`src/rtl/imem_dmem_arbiter.sv`:
```
// imem_dmem_arbiter: shares one single-ported memory between instruction fetch
// (IF) and load/store (LS), with at most one transaction outstanding.
// By default LS has strict priority over IF.
// Optional macro ARB_FAIRNESS_EN adds a starvation counter. After STARVE_LIMIT
// consecutive LS grants while IF waits, the counter forces one IF grant.
module imem_dmem_arbiter #(
    parameter int unsigned ADDR_W       = 32,
    parameter int unsigned DATA_W       = 32,
    parameter int unsigned STARVE_LIMIT = 4
) (
    input  logic                clock,
    input  logic                reset,
    input  logic                if_req,
    input  logic [ADDR_W-1:0]   if_addr,
    output logic                if_gnt,
    output logic                if_rvalid,
    output logic [DATA_W-1:0]   if_rdata,
    output logic                fetch_stall,
    input  logic                ls_req,
    input  logic                ls_we,
    input  logic [ADDR_W-1:0]   ls_addr,
    input  logic [DATA_W-1:0]   ls_wdata,
    input  logic [DATA_W/8-1:0] ls_be,
    output logic                ls_gnt,
    output logic                ls_rvalid,
    output logic [DATA_W-1:0]   ls_rdata,
    output logic                mem_req,
    output logic                mem_we,
    output logic [ADDR_W-1:0]   mem_addr,
    output logic [DATA_W-1:0]   mem_wdata,
    output logic [DATA_W/8-1:0] mem_be,
    input  logic                mem_ready,
    input  logic                mem_rvalid,
    input  logic [DATA_W-1:0]   mem_rdata
);

    localparam int unsigned BE_W = DATA_W / 8;

    typedef enum logic [1:0] {
        IDLE    = 2'd0,
        WAIT_IF = 2'd1,
        WAIT_LS = 2'd2
    } state_t;

    state_t state;
    logic   ls_load_q;   // outstanding LS transaction is a load
    logic   issue;
    logic   resp;
    logic   accept;
    logic   ls_sel;
    logic   force_if;

`ifdef ARB_FAIRNESS_EN
    localparam int unsigned CNT_W = $clog2(STARVE_LIMIT + 1);
    localparam logic [CNT_W-1:0] LIMIT = CNT_W'(STARVE_LIMIT);

    logic [CNT_W-1:0] starve_cnt;

    assign force_if = if_req && (starve_cnt == LIMIT);

    // Count consecutive LS grants that made a waiting IF wait longer
    always_ff @(posedge clock) begin
        if (reset) begin
            starve_cnt <= '0;
        end else if (!if_req || if_gnt) begin
            starve_cnt <= '0;
        end else if (ls_gnt && (starve_cnt != LIMIT)) begin
            starve_cnt <= starve_cnt + CNT_W'(1);
        end
    end
`else
    logic unused_cfg;

    assign force_if   = 1'b0;
    assign unused_cfg = (STARVE_LIMIT == 0);
`endif

    // Arbitration, memory request mux and response routing
    always_comb begin
        issue       = 1'b0;
        resp        = 1'b0;
        ls_sel      = 1'b0;
        mem_req     = 1'b0;
        accept      = 1'b0;
        if_gnt      = 1'b0;
        ls_gnt      = 1'b0;
        fetch_stall = 1'b0;
        mem_we      = 1'b0;
        mem_addr    = '0;
        mem_wdata   = '0;
        mem_be      = '0;
        if_rvalid   = 1'b0;
        if_rdata    = '0;
        ls_rvalid   = 1'b0;
        ls_rdata    = '0;

        // A new transaction may start when idle or on the response cycle
        issue   = !reset && ((state == IDLE) || mem_rvalid);
        resp    = !reset && (state != IDLE) && mem_rvalid;
        ls_sel  = ls_req && !force_if;
        mem_req = issue && (if_req || ls_req);
        accept  = mem_req && mem_ready;
        ls_gnt  = accept && ls_sel;
        if_gnt  = accept && !ls_sel;

        fetch_stall = if_req && !if_gnt;

        if (mem_req) begin
            if (ls_sel) begin
                mem_we    = ls_we;
                mem_addr  = ls_addr;
                mem_wdata = ls_wdata;
                mem_be    = ls_we ? ls_be : {BE_W{1'b1}};
            end else begin
                mem_addr  = if_addr;
                mem_be    = {BE_W{1'b1}};
            end
        end

        if_rvalid = resp && (state == WAIT_IF);
        ls_rvalid = resp && (state == WAIT_LS);
        if (if_rvalid) begin
            if_rdata = mem_rdata;
        end
        if (ls_rvalid && ls_load_q) begin
            ls_rdata = mem_rdata;
        end
    end

    // Outstanding-transaction owner tracking
    always_ff @(posedge clock) begin
        if (reset) begin
            state     <= IDLE;
            ls_load_q <= 1'b0;
        end else if (accept) begin
            state     <= ls_sel ? WAIT_LS : WAIT_IF;
            ls_load_q <= ls_sel && !ls_we;
        end else if (resp) begin
            state     <= IDLE;
        end
    end

endmodule

```
`config.mk`:
```
export PLATFORM = ihp-sg13g2
export DESIGN_NAME = imem_dmem_arbiter
export DESIGN_NICKNAME = d
export VERILOG_FILES = /design/src/rtl/imem_dmem_arbiter.sv
export SDC_FILE = /design/constraint.sdc
export NUM_CORES = 1
export LEC_CHECK = 0
export ABC_CLOCK_PERIOD_IN_PS = 2600
export BUFFER_PORTS_ARGS = -buffer_cell sg13g2_buf_2
export CAP_MARGIN = 40
export CELL_PAD_IN_SITES_DETAIL_PLACEMENT = 1
export CELL_PAD_IN_SITES_GLOBAL_PLACEMENT = 1
export CORE_MARGIN = 20
export CORE_UTILIZATION = 20
export CTS_CLUSTER_DIAMETER = 150
export DETAILED_ROUTE_END_ITERATION = 16
export HOLD_SLACK_MARGIN = 0.08
export PLACE_DENSITY = 0.86
export SKIP_CTS_REPAIR_TIMING = 1
export SLEW_MARGIN = 20
export SYNTH_ARGS = -nofsm -noshare
export SYNTH_HDL_FRONTEND = slang
export SYNTH_SLANG_ARGS = --single-unit
```
`constraint.sdc`:
```
create_clock -name clock -period 2.6 [get_ports clock]
set_input_delay 0 -clock clock [delete_from_list [all_inputs] [get_ports clock]]
set_output_delay 0 -clock clock [all_outputs]
set_load 0.01 [all_outputs]
```
==> results.json, run 1 <==
{
  "yosys.area.top_type": "and2_1",
  "power_density_nw_per_um2": 71.5,
  "rsz0062_at_grt": "false",
  "worst_ep_arrival_time_ns": 1.59,
  "rows": 29,
  "clock_sinks": 3,
  "netlist_instances": 223,
  "fmax_ghz": 0.630,
  "route.metal4.wl_um": 96,
  "track_usage_pct": 8.58,
  "cts_buffers": 3,
  "core_um2": 12600,
  "grt_max_degree": 9,
  "ir_drop_v": 0.000447,
  "yosysWarnings": 1,
  "ant_nets": 0,
  "worstRegToRegCells": 4,
  "clockBufferDepth": 2,
  "syn_area_um2": 2680,
  "drv_fanout": 0,
  "synth_top_area_share_pct": 32.8,
  "tap_cells": 0,
  "slew-limit-headroom_pct": 86.2,
  "clk_latency_ns": 0.16,
  "nNetsFinal": 657,
  "drc": 0,
  "p_leak_nw": 440,
  "fin_tns_setup_ns": 0,
  "min_period_ns": 1.59,
  "ys_types": 23,
  "start_util_pct": 21.2,
  "synthFlopType": "dfrbpq_1",
  "highest-signal-layer": "Metal4",
  "dieHeight_um": 156,
  "drt-initial-drc-count": 62,
  "yosys-top-cells-area": "and2_1 33%, mux2_1 22%, and3_1 16%",
  "portBuffers": 277,
  "endpoint_kind": "output pin",
  "hold_path.class": "input pin to flip-flop",
  "r2r-end": "state[1]",
  "multi_input_comb_area_um2": 2190,
  "finalMaxSlewViolations": 0,
  "finalCritPeriodShare_pct": 61.0,
  "ys_seq_area_share_pct": 5.48,
  "wl_um": 16500,
  "wirelength_metal2_um": 8870,
  "die_width_um": 156,
  "drive_above_1_share_pct": 54.9,
  "tightest_slew_ns": 0.347,
  "n_fill_cell": 1050,
  "wl_per_cell_um": 31.9,
  "grt_pass1_wl_um": 22200,
  "antenna_found_initial": 0,
  "io-pin-count": 278,
  "hold_ws_ns": 0.0925,
  "synth.avg_cell_area_um2": 12.0,
  "hold_viol_final": 0,
  "dr.pass1.iters": 4,
  "syn_to_final_growth_pct": 94.1,
  "whs_path_depth": 3,
  "critPathMaxFanout": 8,
  "via_per_inst": 4.71,
  "regArea_um2": 147,
  "route.metal3.wl_um": 7510,
  "grt_pass1_vias": 2582,
  "cts.htree.levels": 1,
  "hold_path_startpoint": "ls_we",
  "gp_congestion": 0.629,
  "cp.required_ns": 2.60,
  "dieArea_um2": 24300,
  "whs_endpoint": "ls_load_q",
  "cts-root-buf": "buf_4",
  "r2r_slack_ns": 1.64,
  "setup_slack_ns": 1.01,
  "r2r-start": "state[0]",
  "crit_type": "flip-flop to output pin",
  "cts_tree": "built",
  "outcome": "finished, final reports clean",
  "overflow": 0,
  "dp_slack_ns": 1.16,
  "diodes": 0,
  "setup_violations": 0,
  "cap_violations": 0,
  "cp-start-kind": "flip-flop",
  "dp_hpwl_um": 15200,
  "clk_pin_slew_ns": 0.03,
  "dr_total_vias": 2433,
  "yosysMostFrequentCell": "and2_1",
  "ys_ff_latch": 3,
  "synthTopCellsByCount": "97 x and2_1, 34 x and3_1, 33 x mux2_1",
  "fin_skew_ns": 0.00135
}
per-stage QoR:
stage,area (um^2),utilization (%),power (mW),instances
global placement,5120,40.6,0.299,511
floorplan,2700,-,0.180,225
CTS,5170,41.0,0.371,515
global route,5210,41.2,0.393,517
finish,5210,41.2,0.372,517
detailed placement,5120,40.6,0.310,511
layout make-up:
type | instances | share of cell area, %
clock buffer | 3 | 0.837
clock inverter | 1 | 0.105
inverter | 7 | 0.732
multi-input combinational | 191 | 42.0
sequential | 3 | 2.82
tie | 3 | 0.418
timing repair buffer | 309 | 53.1
power by group:
part | internal, mW | total, mW | switching [mW]
Clock | 0.0430 | 0.0607 | 0.0173
Sequential | 0.0650 | 0.0660 | 0.00104
Combinational | 0.139 | 0.245 | 0.106
Total | 0.247 | 0.372 | 0.124
cells in the final DEF, fill, tap and decap left out:
master,synthesis,final
buf_4,0,3
buf_1,10,30
buf_2,2,277
or2_1,1,1
nor3_2,1,1
dlygate4sd3_1,0,2
nor3_1,3,3
nand2_1,2,2
nand2b_2,1,1
a21oi_2,1,1
nand2b_1,1,1
nor2b_1,4,4
and2_1,97,97
mux2_1,33,33
dfrbpq_1,3,3
inv_1,7,8
tiehi,1,3
a21oi_1,2,2
nand3_1,1,1
and3_1,34,34
a221oi_1,2,2
nor4_2,1,1
a21o_1,1,1
nor2_1,6,6
kinds of logic after synthesis:
kind of cell / synth area share, %
other: 0.271
AND/OR/NAND/NOR: 56.4
AO/OA/AOI/OAI: 2.77
buffers and inverters: 12.7
multiplexers: 22.3
flip-flops: 5.48
worst max path at each step:
stage	from	to	depth (start not counted)
final	state[0]	mem_addr[28]	7
after global routing	state[0]	mem_addr[25]	7
after CTS	state[0]	mem_addr[28]	7
after detailed placement	state[0]	mem_addr[28]	7
after global placement	state[0]	mem_addr[25]	7
after floorplan	state[0]	state[0]	4
critical path: stages (launching register included):
cell	delay, ns
dfrbpq_1	0.21
or2_1	0.16
a221oi_1	0.32
buf_1	0.17
buf_1	0.16
buf_1	0.18
and2_1	0.13
buf_2	0.10
routing by layer:
layer   GRT usage [%]  vias up
Metal4              0        0
Metal5              0        -
Metal2           21.6     1101
Metal3           13.6       18
Metal1              -     1314
state kept, by name, summed over array words and instances, names as in the netlist:
name,flops
ls_load_q,1
state,2
Note: power is estimated with default switching activity, not from simulation.
==> run 2: changes to the inputs <==
- ABC_CLOCK_PERIOD_IN_PS: 2600 -> 1600
- CORE_UTILIZATION: 20 -> 19
- PLACE_DENSITY: 0.86 -> 0.82
- clock period: 2.6 -> 1.6 ns (I/O delays scaled with it)
==> run 2 against run 1 <==
  * Sequential share of layout area hardly changed
  * Critical path depth stayed put
  * Critical path type is now input pin to output pin
  * Routed wire length is 0.62% higher
  * Clock skew is 0.0014 ns higher
  * Sequential power is 62% higher
  * Via count is 3.4% higher
  * Combinational power is 62% higher
  * Worst setup slack worse by 0.75 ns
  * Cell area is 0.56% higher
  * Die area is 3.9% higher
  * Critical endpoint is now ls_rdata[24]
  * Hold slack better by 0.0076 ns
  * Clock-buffer cell count stayed put
==> results.json, run 2 (synthesis gave the netlist of run 1 again) <==
{
  "clock_sinks": 3,
  "crit_type": "input pin to output pin",
  "fin_skew_ns": 0.00279,
  "dr.pass1.iters": 4,
  "largest_reg_flops": 2,
  "cp-start-kind": "input pin",
  "start_util_pct": 19.9,
  "core_um2": 13400,
  "r2r-end": "state[1]",
  "hold_path_startpoint": "ls_we",
  "power.total_uw": 601,
  "nNetsFinal": 661,
  "grt_max_degree": 9,
  "dieHeight_um": 159,
  "cts_tree": "built",
  "setup_violations": 0,
  "die_width_um": 159,
  "grt_pass1_wl_um": 23000,
  "drt-initial-drc-count": 102,
  "grtUsagemetal4_pct": 0,
  "ir_drop_v": 0.00180,
  "dp_hpwl_um": 15200,
  "portBuffers": 277,
  "grt_pass1_vias": 2602,
  "slew-limit-headroom_pct": 85.5,
  "cts-root-buf": "buf_4",
  "clk_latency_ns": 0.15,
  "clk_pin_slew_ns": 0.02,
  "cts.htree.levels": 1,
  "p_leak_nw": 491,
  "diodes": 0,
  "hold_viol_final": 0,
  "rsz0062_at_grt": "false",
  "hold_path.class": "input pin to flip-flop",
  "wl_um": 16600,
  "drive_above_1_share_pct": 54.5,
  "wl_per_cell_um": 31.8,
  "final_common_cell": "buf_2",
  "drv_fanout": 0,
  "rows": 30,
  "fin_tns_setup_ns": 0,
  "drc": 0,
  "antenna_found_initial": 0,
  "grtUsagemetal2_pct": 21.9,
  "grt.busiest_layer": "Metal2",
  "clockBufferDepth": 2,
  "dieArea_um2": 25200,
  "whs_path_depth": 3,
  "critPathMaxFanout": 8,
  "cts_buffers": 3,
  "globalRoutemetal3Util_pct": 12.7,
  "fmax_ghz": 0.746,
  "outcome": "finished, final reports clean",
  "cp.required_ns": 1.60,
  "power_density_nw_per_um2": 115,
  "dr_total_vias": 2515,
  "r2r_slack_ns": 0.64,
  "hold_ws_ns": 0.100,
  "worst_ep_arrival_time_ns": 1.34,
  "tap_cells": 0,
  "whs_endpoint": "ls_load_q",
  "min_period_ns": 1.34,
  "ant_nets": 0,
  "worstRegToRegCells": 4,
  "reg.largest.list": "state (2), ls_load_q (1)",
  "regMostFlops": "state",
  "finalMaxSlewViolations": 0,
  "endpoint_kind": "output pin",
  "mostFrequentLayoutCells": "277 x buf_2, 97 x and2_1, 34 x and3_1, 34 x buf_1, 33 x mux2_1",
  "finalCritPeriodShare_pct": 83.8,
  "n_fill_cell": 1103,
  "via_per_inst": 4.83,
  "r2r-start": "state[0]",
  "syn_to_final_growth_pct": 95.2,
  "gp_congestion": 0.653,
  "overflow": 0,
  "io-pin-count": 278,
  "tightest_slew_ns": 0.364,
  "cap_violations": 0,
  "track_usage_pct": 8.39
}
## run 2: routing by layer
layer	part of all wire (%)	routed length [um]
Metal2	56	9300
Metal3	43	7200
Metal4	0.49	82
Metal5	0	0
## run 2: how the worst max path moves through the flow
stage | depth (start not counted) | slack, ns | start | to
3_3_place_gp | 6 | 0.53 | state[0] | mem_addr[12]
2_1_floorplan | 4 | 0.74 | state[0] | state[0]
3_5_place_dp | 6 | 0.48 | state[0] | mem_be[2]
6_report | 7 | 0.26 | reset | ls_rdata[24]
4_1_cts | 6 | 0.31 | state[0] | mem_be[2]
5_1_grt | 7 | 0.12 | reset | ls_rdata[8]
## run 2: layout make-up
type / count / area (um^2) / area share [%]
timing repair buffer: 313 / 2790 / 53.3
multi-input combinational: 191 / 2190 / 41.8
sequential: 3 / 147 / 2.81
inverter: 7 / 38.1 / 0.728
tie: 3 / 21.8 / 0.416
clock inverter: 1 / 5.44 / 0.104
clock buffer: 3 / 43.5 / 0.832
## run 2: power breakdown
part | internal, mW | switching, mW | total [mW]
clock | 0.0698 | 0.0251 | 0.0953
combinational | 0.227 | 0.171 | 0.398
sequential | 0.106 | 0.00170 | 0.107
total | 0.402 | 0.198 | 0.601
## run 2: through the flow
stage / utilization (%) / cells / setup slack, ns / cell area, um^2
floorplan: - / 225 / 0.740 / 2700
global route: 38.9 / 521 / 0.119 / 5230
finish: 38.9 / 521 / 0.259 / 5230
CTS: 38.7 / 519 / 0.307 / 5200
detailed placement: 38.3 / 515 / 0.482 / 5150
global placement: 38.3 / 515 / 0.531 / 5150
## run 2: critical path, stage by stage
cell and delay, ns:
dlygate4sd3_1 0.36, buf_2 0.11, nand2b_2 0.14, nor4_2 0.30, buf_1 0.22, and2_1 0.12, buf_2 0.09
